## config.mk

```make
export PLATFORM = ihp-sg13g2
export DESIGN_NAME = serial_word_receiver
export DESIGN_NICKNAME = d
export VERILOG_FILES = /design/src/rtl/serial_word_receiver_pkg.sv /design/src/rtl/serial_word_out_slot.sv /design/src/rtl/serial_word_receiver.sv
export SDC_FILE = /design/constraint.sdc
export NUM_CORES = 1
export LEC_CHECK = 0
export BUFFER_PORTS_ARGS = -buffer_cell sg13g2_buf_2
export CORE_AREA = 20 20 83 86
export DETAILED_ROUTE_END_ITERATION = 8
export DIE_AREA = 0 0 103 106
export SLEW_MARGIN = 20
export SYNTH_ARGS = -nofsm -noshare
export SYNTH_HDL_FRONTEND = slang
export SYNTH_HIERARCHICAL = 1
export SYNTH_SLANG_ARGS = --single-unit
```

## constraint.sdc

```tcl
create_clock -name clk -period 1.4 [get_ports clk]
set_clock_uncertainty 0.15 [all_clocks]
set_input_delay 0.14 -clock clk [delete_from_list [all_inputs] [get_ports clk]]
set_output_delay 0.14 -clock clk [all_outputs]
set_load 0.02 [all_outputs]
```

## src/rtl/serial_word_receiver_pkg.sv

```systemverilog
// Shared types for the serial word receiver: FSM state encoding and
// the shift-direction constants.
package serial_word_receiver_pkg;

  typedef enum logic {
    ST_IDLE = 1'b0,
    ST_RECV = 1'b1
  } state_e;

  localparam logic DIR_MSB_FIRST = 1'b0;
  localparam logic DIR_LSB_FIRST = 1'b1;

endpackage

```

## src/rtl/serial_word_out_slot.sv

```systemverilog
// Single-entry valid/ready holding register; a word loads one edge after word_done.
// A completing word that finds the slot full and unconsumed is dropped and sets sticky overrun.
module serial_word_out_slot
  import serial_word_receiver_pkg::*;
#(
  parameter int DW = 4
) (
  input  logic          clk,
  input  logic          rst_n,
  input  logic          ena,
  input  logic [DW-1:0] word,
  input  logic          word_done,
  output logic [DW-1:0] slot_dat,
  output logic          slot_vld,
  input  logic          slot_rdy,
  output logic          overrun,
  input  logic          overrun_clr
);

  logic [DW-1:0] dat_q, dat_d;
  logic          vld_q, vld_d;
  logic          ovr_q, ovr_d;
  logic          xfer;

  always_comb begin
    dat_d = dat_q;
    vld_d = vld_q;
    ovr_d = ovr_q;
    xfer  = ena && vld_q && slot_rdy;
    if (ena) begin
      if (overrun_clr) ovr_d = 1'b0;
      // A consume on the same edge frees the slot for the incoming word.
      if (word_done) begin
        if (!vld_q || xfer) begin
          dat_d = word;
          vld_d = 1'b1;
        end else begin
          ovr_d = 1'b1;
        end
      end else if (xfer) begin
        vld_d = 1'b0;
      end
    end
  end

  always_ff @(posedge clk) begin
    if (!rst_n) begin
      dat_q <= '0;
      vld_q <= 1'b0;
      ovr_q <= 1'b0;
    end else begin
      dat_q <= dat_d;
      vld_q <= vld_d;
      ovr_q <= ovr_d;
    end
  end

  assign slot_dat = dat_q;
  assign slot_vld = vld_q;
  assign overrun  = ovr_q;

endmodule

```

## src/rtl/serial_word_receiver.sv

```systemverilog
// Framed serial-to-parallel receiver; word valid one cycle after the last captured bit; stalled consumer drops words (overrun).
// Optional even-parity trailer bit and parity_err output under SERIAL_WORD_RECEIVER_PARITY_EN.
module serial_word_receiver
  import serial_word_receiver_pkg::*;
#(
  parameter int WIDTH = 4,
  parameter int CNT_W = $clog2(WIDTH + 1)
) (
  input  logic             clk,
  input  logic             rst_n,
  input  logic             ena,
  input  logic             sdi,
  input  logic             sdi_valid,
  input  logic             start,
  input  logic             lsb_first,
  output logic [WIDTH-1:0] data_out,
  output logic             data_valid,
  input  logic             data_ready,
  output logic             busy,
  output logic [CNT_W-1:0] bit_cnt,
  output logic             overrun,
`ifdef SERIAL_WORD_RECEIVER_PARITY_EN
  output logic             parity_err,
`endif
  input  logic             overrun_clr
);

`ifdef SERIAL_WORD_RECEIVER_PARITY_EN
  localparam int PAR_BITS = 1;
`else
  localparam int PAR_BITS = 0;
`endif
  localparam int              FRAME_LEN = WIDTH + PAR_BITS;
  localparam int              SLOT_W    = WIDTH + PAR_BITS;
  localparam logic [CNT_W-1:0] LAST_IDX = CNT_W'(FRAME_LEN - 1);

  state_e            state_q, state_d;
  logic [WIDTH-1:0]  sr_q, sr_d;
  logic [CNT_W-1:0]  cnt_q, cnt_d;
  logic              dir_q, dir_d;
  logic [CNT_W-1:0]  idx;
  logic              dir_eff;
  logic [WIDTH-1:0]  sr_base;
  logic [WIDTH-1:0]  sr_shift;
  logic              capture;
  logic              word_done;
  logic [SLOT_W-1:0] word;
  logic [SLOT_W-1:0] slot_dat;
`ifdef SERIAL_WORD_RECEIVER_PARITY_EN
  logic              par_q, par_d;
  logic              par_base;
`endif

  always_comb begin
    state_d   = state_q;
    sr_d      = sr_q;
    cnt_d     = cnt_q;
    dir_d     = dir_q;
    word_done = 1'b0;
    // A start marker restarts the frame, so the same-cycle bit sees a clean base.
    idx       = start ? '0 : cnt_q;
    dir_eff   = start ? lsb_first : dir_q;
    sr_base   = start ? '0 : sr_q;
    sr_shift  = (dir_eff == DIR_LSB_FIRST) ? {sdi, sr_base[WIDTH-1:1]}
                                           : {sr_base[WIDTH-2:0], sdi};
    capture   = sdi_valid && (start || (state_q == ST_RECV));
`ifdef SERIAL_WORD_RECEIVER_PARITY_EN
    par_d     = par_q;
    par_base  = start ? 1'b0 : par_q;
    // Trailer bit is not shifted in; the running XOR of all frame bits is the error flag.
    word      = {par_base ^ sdi, sr_base};
`else
    word      = sr_shift;
`endif
    if (ena) begin
      if (start) begin
        state_d = ST_RECV;
        dir_d   = lsb_first;
        cnt_d   = '0;
        sr_d    = '0;
`ifdef SERIAL_WORD_RECEIVER_PARITY_EN
        par_d   = 1'b0;
`endif
      end
      if (capture) begin
`ifdef SERIAL_WORD_RECEIVER_PARITY_EN
        if (idx != LAST_IDX) sr_d = sr_shift;
        par_d = par_base ^ sdi;
`else
        sr_d = sr_shift;
`endif
        if (idx == LAST_IDX) begin
          state_d   = ST_IDLE;
          cnt_d     = '0;
          word_done = 1'b1;
        end else begin
          cnt_d = idx + 1'b1;
        end
      end
    end
  end

  always_ff @(posedge clk) begin
    if (!rst_n) begin
      state_q <= ST_IDLE;
      sr_q    <= '0;
      cnt_q   <= '0;
      dir_q   <= DIR_MSB_FIRST;
`ifdef SERIAL_WORD_RECEIVER_PARITY_EN
      par_q   <= 1'b0;
`endif
    end else begin
      state_q <= state_d;
      sr_q    <= sr_d;
      cnt_q   <= cnt_d;
      dir_q   <= dir_d;
`ifdef SERIAL_WORD_RECEIVER_PARITY_EN
      par_q   <= par_d;
`endif
    end
  end

  serial_word_out_slot #(
    .DW(SLOT_W)
  ) u_slot (
    .clk        (clk),
    .rst_n      (rst_n),
    .ena        (ena),
    .word       (word),
    .word_done  (word_done),
    .slot_dat   (slot_dat),
    .slot_vld   (data_valid),
    .slot_rdy   (data_ready),
    .overrun    (overrun),
    .overrun_clr(overrun_clr)
  );

`ifdef SERIAL_WORD_RECEIVER_PARITY_EN
  assign {parity_err, data_out} = slot_dat;
`else
  assign data_out = slot_dat;
`endif
  assign busy    = (state_q == ST_RECV);
  assign bit_cnt = cnt_q;

endmodule

```

# == Word-level counts from Yosys, hierarchy flattened ==
# Cells that the tools add are included.
# word_totals
ff_bits,15
in_bits,9
output_inout_bits,10
wordCells,38
# op_classes
add_sub_neg,1
eq_ne,2
n_mux,19
reduce_logical,9
# ops
cell,n
2-to-1 mux 1 bit,13
2-to-1 mux 4 bit,3
2-to-1 mux 3 bit,3
AND reduction 3 bit,2
adder 3 x 1 -> 3 bit (second input constant),1
equality test 3 x 2 -> 1 bit (second input constant),1
logical AND 1 bit,3
logical OR 1 bit,2
inequality test 2 bit (second input constant),1
nonzero test 2 bit,1
logical NOT 1 bit,1

# == Depth between registers and ports, before layout ==
# logic_depth
depth_word,7
depth_mapped,6
ltp_nobuf,6

# == By module ==
# Netlist, hierarchy kept.
# modules_own_cells
mod,instances,cells_per_inst,area_per_inst_um2,seq_area_each_um2
serial_word_receiver,1,61,912.6,440.9
serial_word_out_slot,1,28,535.2,293.9

# == Worst setup path before layout ==
# OpenSTA, ideal clock, no wires.
# synth_path
path_type,register to register
start,register state_q (netlist: busy)
end,register u_slot.dat_q[1] (netlist: u_slot/slot_dat[1])
setup_ns,0.122
arrival_time_ns,1.052
required_time_ns,1.128
path_slack_ns,0.077
stages_incl_launch_ff,7
n_path_buf,0
period_less_slack_ns,1.323
cell_sequence,dfrbpq_1 -> and3_1 -> nand4_1 -> nor2_1 -> and2_2 -> nor2b_2 -> mux2_1
# synth_via
elab_chain_cells,5
# synth_lines
item,line_no,text
"start, declared",serial_word_receiver.sv:37,"state_e state_q, state_d;"
"start signal, assigned",serial_word_receiver.sv:113,state_q <= state_d;
logical OR 1 bit,serial_word_receiver.sv:66,capture = sdi_valid && (start || (state_q == ST_RECV));
logical AND 1 bit,serial_word_receiver.sv:66,
2-to-1 mux 1 bit,serial_word_receiver.sv:85,if (capture) begin
2-to-1 mux 1 bit,serial_word_receiver.sv:75,if (ena) begin
named net word_done,serial_word_receiver.sv:46,logic word_done;
AND reduction 3 bit (no source line),--,
"end signal, assigned",serial_word_out_slot.sv:52,dat_q <= dat_d;
"end, declared",serial_word_out_slot.sv:20,"logic [DW-1:0] dat_q, dat_d;"
# The timed path passes the listed nets, and every way through them passes these cells.
# A chain may end at the register's enable or synchronous reset.

# == Final worst setup path ==
# layout_path
start,register cnt_q[0] (netlist: bit_cnt[0])
end,register u_slot.dat_q[2] (netlist: u_slot/slot_dat[2])
# layout_via
elab_chain_cells,6
# layout_lines
item,line_no,text
"start, declared",serial_word_receiver.sv:39,"logic [CNT_W-1:0] cnt_q, cnt_d;"
"start signal, assigned",serial_word_receiver.sv:115,cnt_q <= cnt_d;
2-to-1 mux 3 bit,--,
equality test 3 x 2 -> 1 bit,serial_word_receiver.sv:92,if (idx == LAST_IDX) begin
2-to-1 mux 1 bit,serial_word_receiver.sv:92,
2-to-1 mux 1 bit,serial_word_receiver.sv:85,
2-to-1 mux 1 bit,serial_word_receiver.sv:75,
named net word_done,serial_word_receiver.sv:46,
AND reduction 3 bit (no source line),--,
# The timed path passes the listed nets, and every way through them passes these cells.

==> impl_metrics.toml <==
[clock_network]
clk_pin_slew_worst_paths_ps = 50
htree_levels = 2
cts_buffer_depth = 2
cts_tree = "done"
cts_setup_buffers = 0
cts_inserted_buffers = 5
clk_root_buffer_cell = "buf_2"
cts.sinks = 15
clk_latency_ps = 180

[global_routing]
track_usage = 0.03680
grt_pass1_wl_mm = 4.104
grt_overflow_total = 0
grt_max_degree = 8
antenna_found_initial = 0
grt_pass1_vias = 674

[floorplan]
dieArea_um2 = 10920
io-pin-count = 19
die_x_um = 103
core.rowCount = 16
die_h_um = 106
fp.coreArea_um2 = 3774
tapCellCount = 0
initial_core_util = 0.3837

[worst_setup_path]
r2r-end = "u_slot/slot_dat[2]"
r2r_slack_ps = 110
cp.required_ps = 1320
startpoint = "bit_cnt[0]"
cp_max_fo = 4
critPathArrivalTime_ps = 1200
worstSetupPathType = "reg -> reg"
cp_slowest_cell = "dfrbpq_1"
critPathCaptureType = "flip-flop"
r2r_start = "bit_cnt[0]"
start_kind = "flip-flop"
crit_buf_inv = 0
critical_path.cell_chain = "and3_2 -> nand4_1 -> nor2_1 -> and2_2 -> nor2b_2 -> mux2_1"
crit_family = "simple AND/OR/NAND/NOR gates"
critPathMaxStageDelay_ps = 190
reg2regPathDepth = 6
cp.depth = 6

[logic_synthesis]
ys_seq_elements = 15
synth_area_um2 = 1448
yosys-top-cells-count = "dfrbpq_1 (15), and2_1 (8), nor2_1 (8)"
seq_area_frac_synth = 0.5076
yosys.area.top_type = "dfrbpq_1"
netlist.area_leader.share = 0.5076
yosysWarnings = 4
ys_types = 21
synth_flop_cell = "dfrbpq_1"
synth_cells = 89
synthTopCellsByArea = "dfrbpq_1 (51%), mux2_1 (7.5%), and2_1 (5.0%), a21o_1 (4.4%), a21oi_1 (4.4%)"
yosysMostFrequentCell = "dfrbpq_1"
syn-mean-instance-area_um2 = 16.27

[timing]
rsz0062_at_grt = "false"
setup_tns_ps = 0
layout_worst_path_cycle_share = 0.9185
finalCriticalPeriod_ps = 1286
hold_viol_final = 0
setup_viol = 0
relSlewSlack = 0.8946
finalMaxSlewViolations = 0
fmax_mhz = 777.6
timing_worst_slew_pin_value_ps = 264.3
hold_ws_ps = 53.57
drv_fanout = 0

[drt]
finalWirelength_mm = 2.518
viasPerCell = 5.098
drc = 0
dr.first_iter.drc_count = 49
first_pass_iters = 4
num_vias = 673
ant_nets = 0
routedWlPerCell_um = 19.08

[flow_run]
max_cap_viol_count = 0

[power_and_ir_drop]
p_per_area_nw_per_um2 = 450.3
leakage_nw = 126.4
power_uw = 814.6
peakVddDrop_mv = 3.498

[placed_design]
gp_congestion = 0.5081
dp_hpwl_mm = 2.037
portBuffers = 18

[finish]
drive_gt1_frac = 0.2045
fin_nets = 142
synthToLayoutAreaGrowth_pct = 24.94
num_antenna_cells = 0

[outcome]
status = "finished, final reports clean"

[hold_path]
min_to = "u_slot/overrun"
hold_start = "overrun_clr"
min_path_cells = 4
hp-class = "in -> reg"
-- logic make-up (layout without fill, tap and decap cells) --
group	count (synthesis)	after routing	share of synthesized area
compound gates	20	20	0.1415
simple gates	38	38	0.2344
flops	15	15	0.5076
other cells	2	15	0.01003
mux	6	6	0.07519
buf+inv	8	38	0.03133
-- power breakdown --
part	internal, mW	switching, mW
clock network	0.0726	0.0946
logic	0.0252	0.0337
registers	0.586	0.00293
total	0.683	0.131
-- stage by stage --
stage / util / area (µm²) / cells / setup WS, ps
2_1_floorplan: - / 1542 / 102 / 76.54
3_3_place_gp: 0.4615 / 1742 / 125 / 86.44
3_5_place_dp: 0.4615 / 1742 / 125 / 71.81
4_1_cts: 0.4750 / 1793 / 131 / 77.66
5_1_grt: 0.4793 / 1809 / 132 / 6.972
6_report: 0.4793 / 1809 / 132 / 114.1
-- registers in the layout, indices dropped and copies added (netlist names) --
name / count
dir_q: 1
u_slot/overrun: 1
busy: 1
bit_cnt: 3
u_slot/slot_vld: 1
sr_q: 4
u_slot/slot_dat: 4
-- area by class of cell --
cell class	count	area (µm²)
Fill cell	245	1965
Sequential cell	15	734.8
Multi-Input combinational cell	64	653.2
Timing Repair Buffer	25	223.2
Tie cell	15	108.9
Clock buffer	5	45.36
Inverter	7	38.10
Clock inverter	1	5.443
-- worst register-to-register path, stage delays in order, from the launching register on --
cell      delay [ps]
dfrbpq_1         190
and3_2           160
nand4_1          120
nor2_1            80
and2_2           120
nor2b_2          160
mux2_1           180
-- per-layer routing --
layer,GRT usage,vias up,wire length [µm]
Metal1,-,384,-
Metal2,0.1011,275,1353
Metal3,0.05332,14,1098
Metal4,0,0,66
Metal5,0,-,0
-- cells in the final DEF (no fill, tap or decap) --
cell,netlist,layout
or2_1,1,1
nor2b_1,4,4
and2_2,1,1
nor3_1,4,4
buf_2,0,23
tiehi,2,15
nand2_1,4,4
nor2b_2,2,2
a21oi_1,7,7
mux2_1,6,6
nand3_1,1,1
dlygate4sd3_1,0,1
o21ai_1,5,5
inv_1,7,8
nor2_1,8,8
and3_2,0,1
buf_1,1,6
dfrbpq_1,15,15
nand2b_1,2,2
a21o_1,5,5
and2_1,8,8
nand4_1,2,2
a22oi_1,3,3
-- worst max-delay path by stage --
stage                          to  slack, ps
6_report       u_slot/slot_dat[2]        110
5_1_grt        u_slot/slot_dat[2]          7
4_1_cts        u_slot/slot_dat[2]         80
3_5_place_dp   u_slot/slot_dat[1]         70
3_3_place_gp   u_slot/slot_dat[2]         90
2_1_floorplan  u_slot/slot_dat[1]         80
-- repair_timing --
item / in CTS / in global routing
hold endpoints to repair: 0 / 1
hold buffers: 0 / 1
endpoints found under the setup margin: 0 / 4
gates resized for setup: 0 / 1
Note: power is estimated with default switching activity, not from simulation.
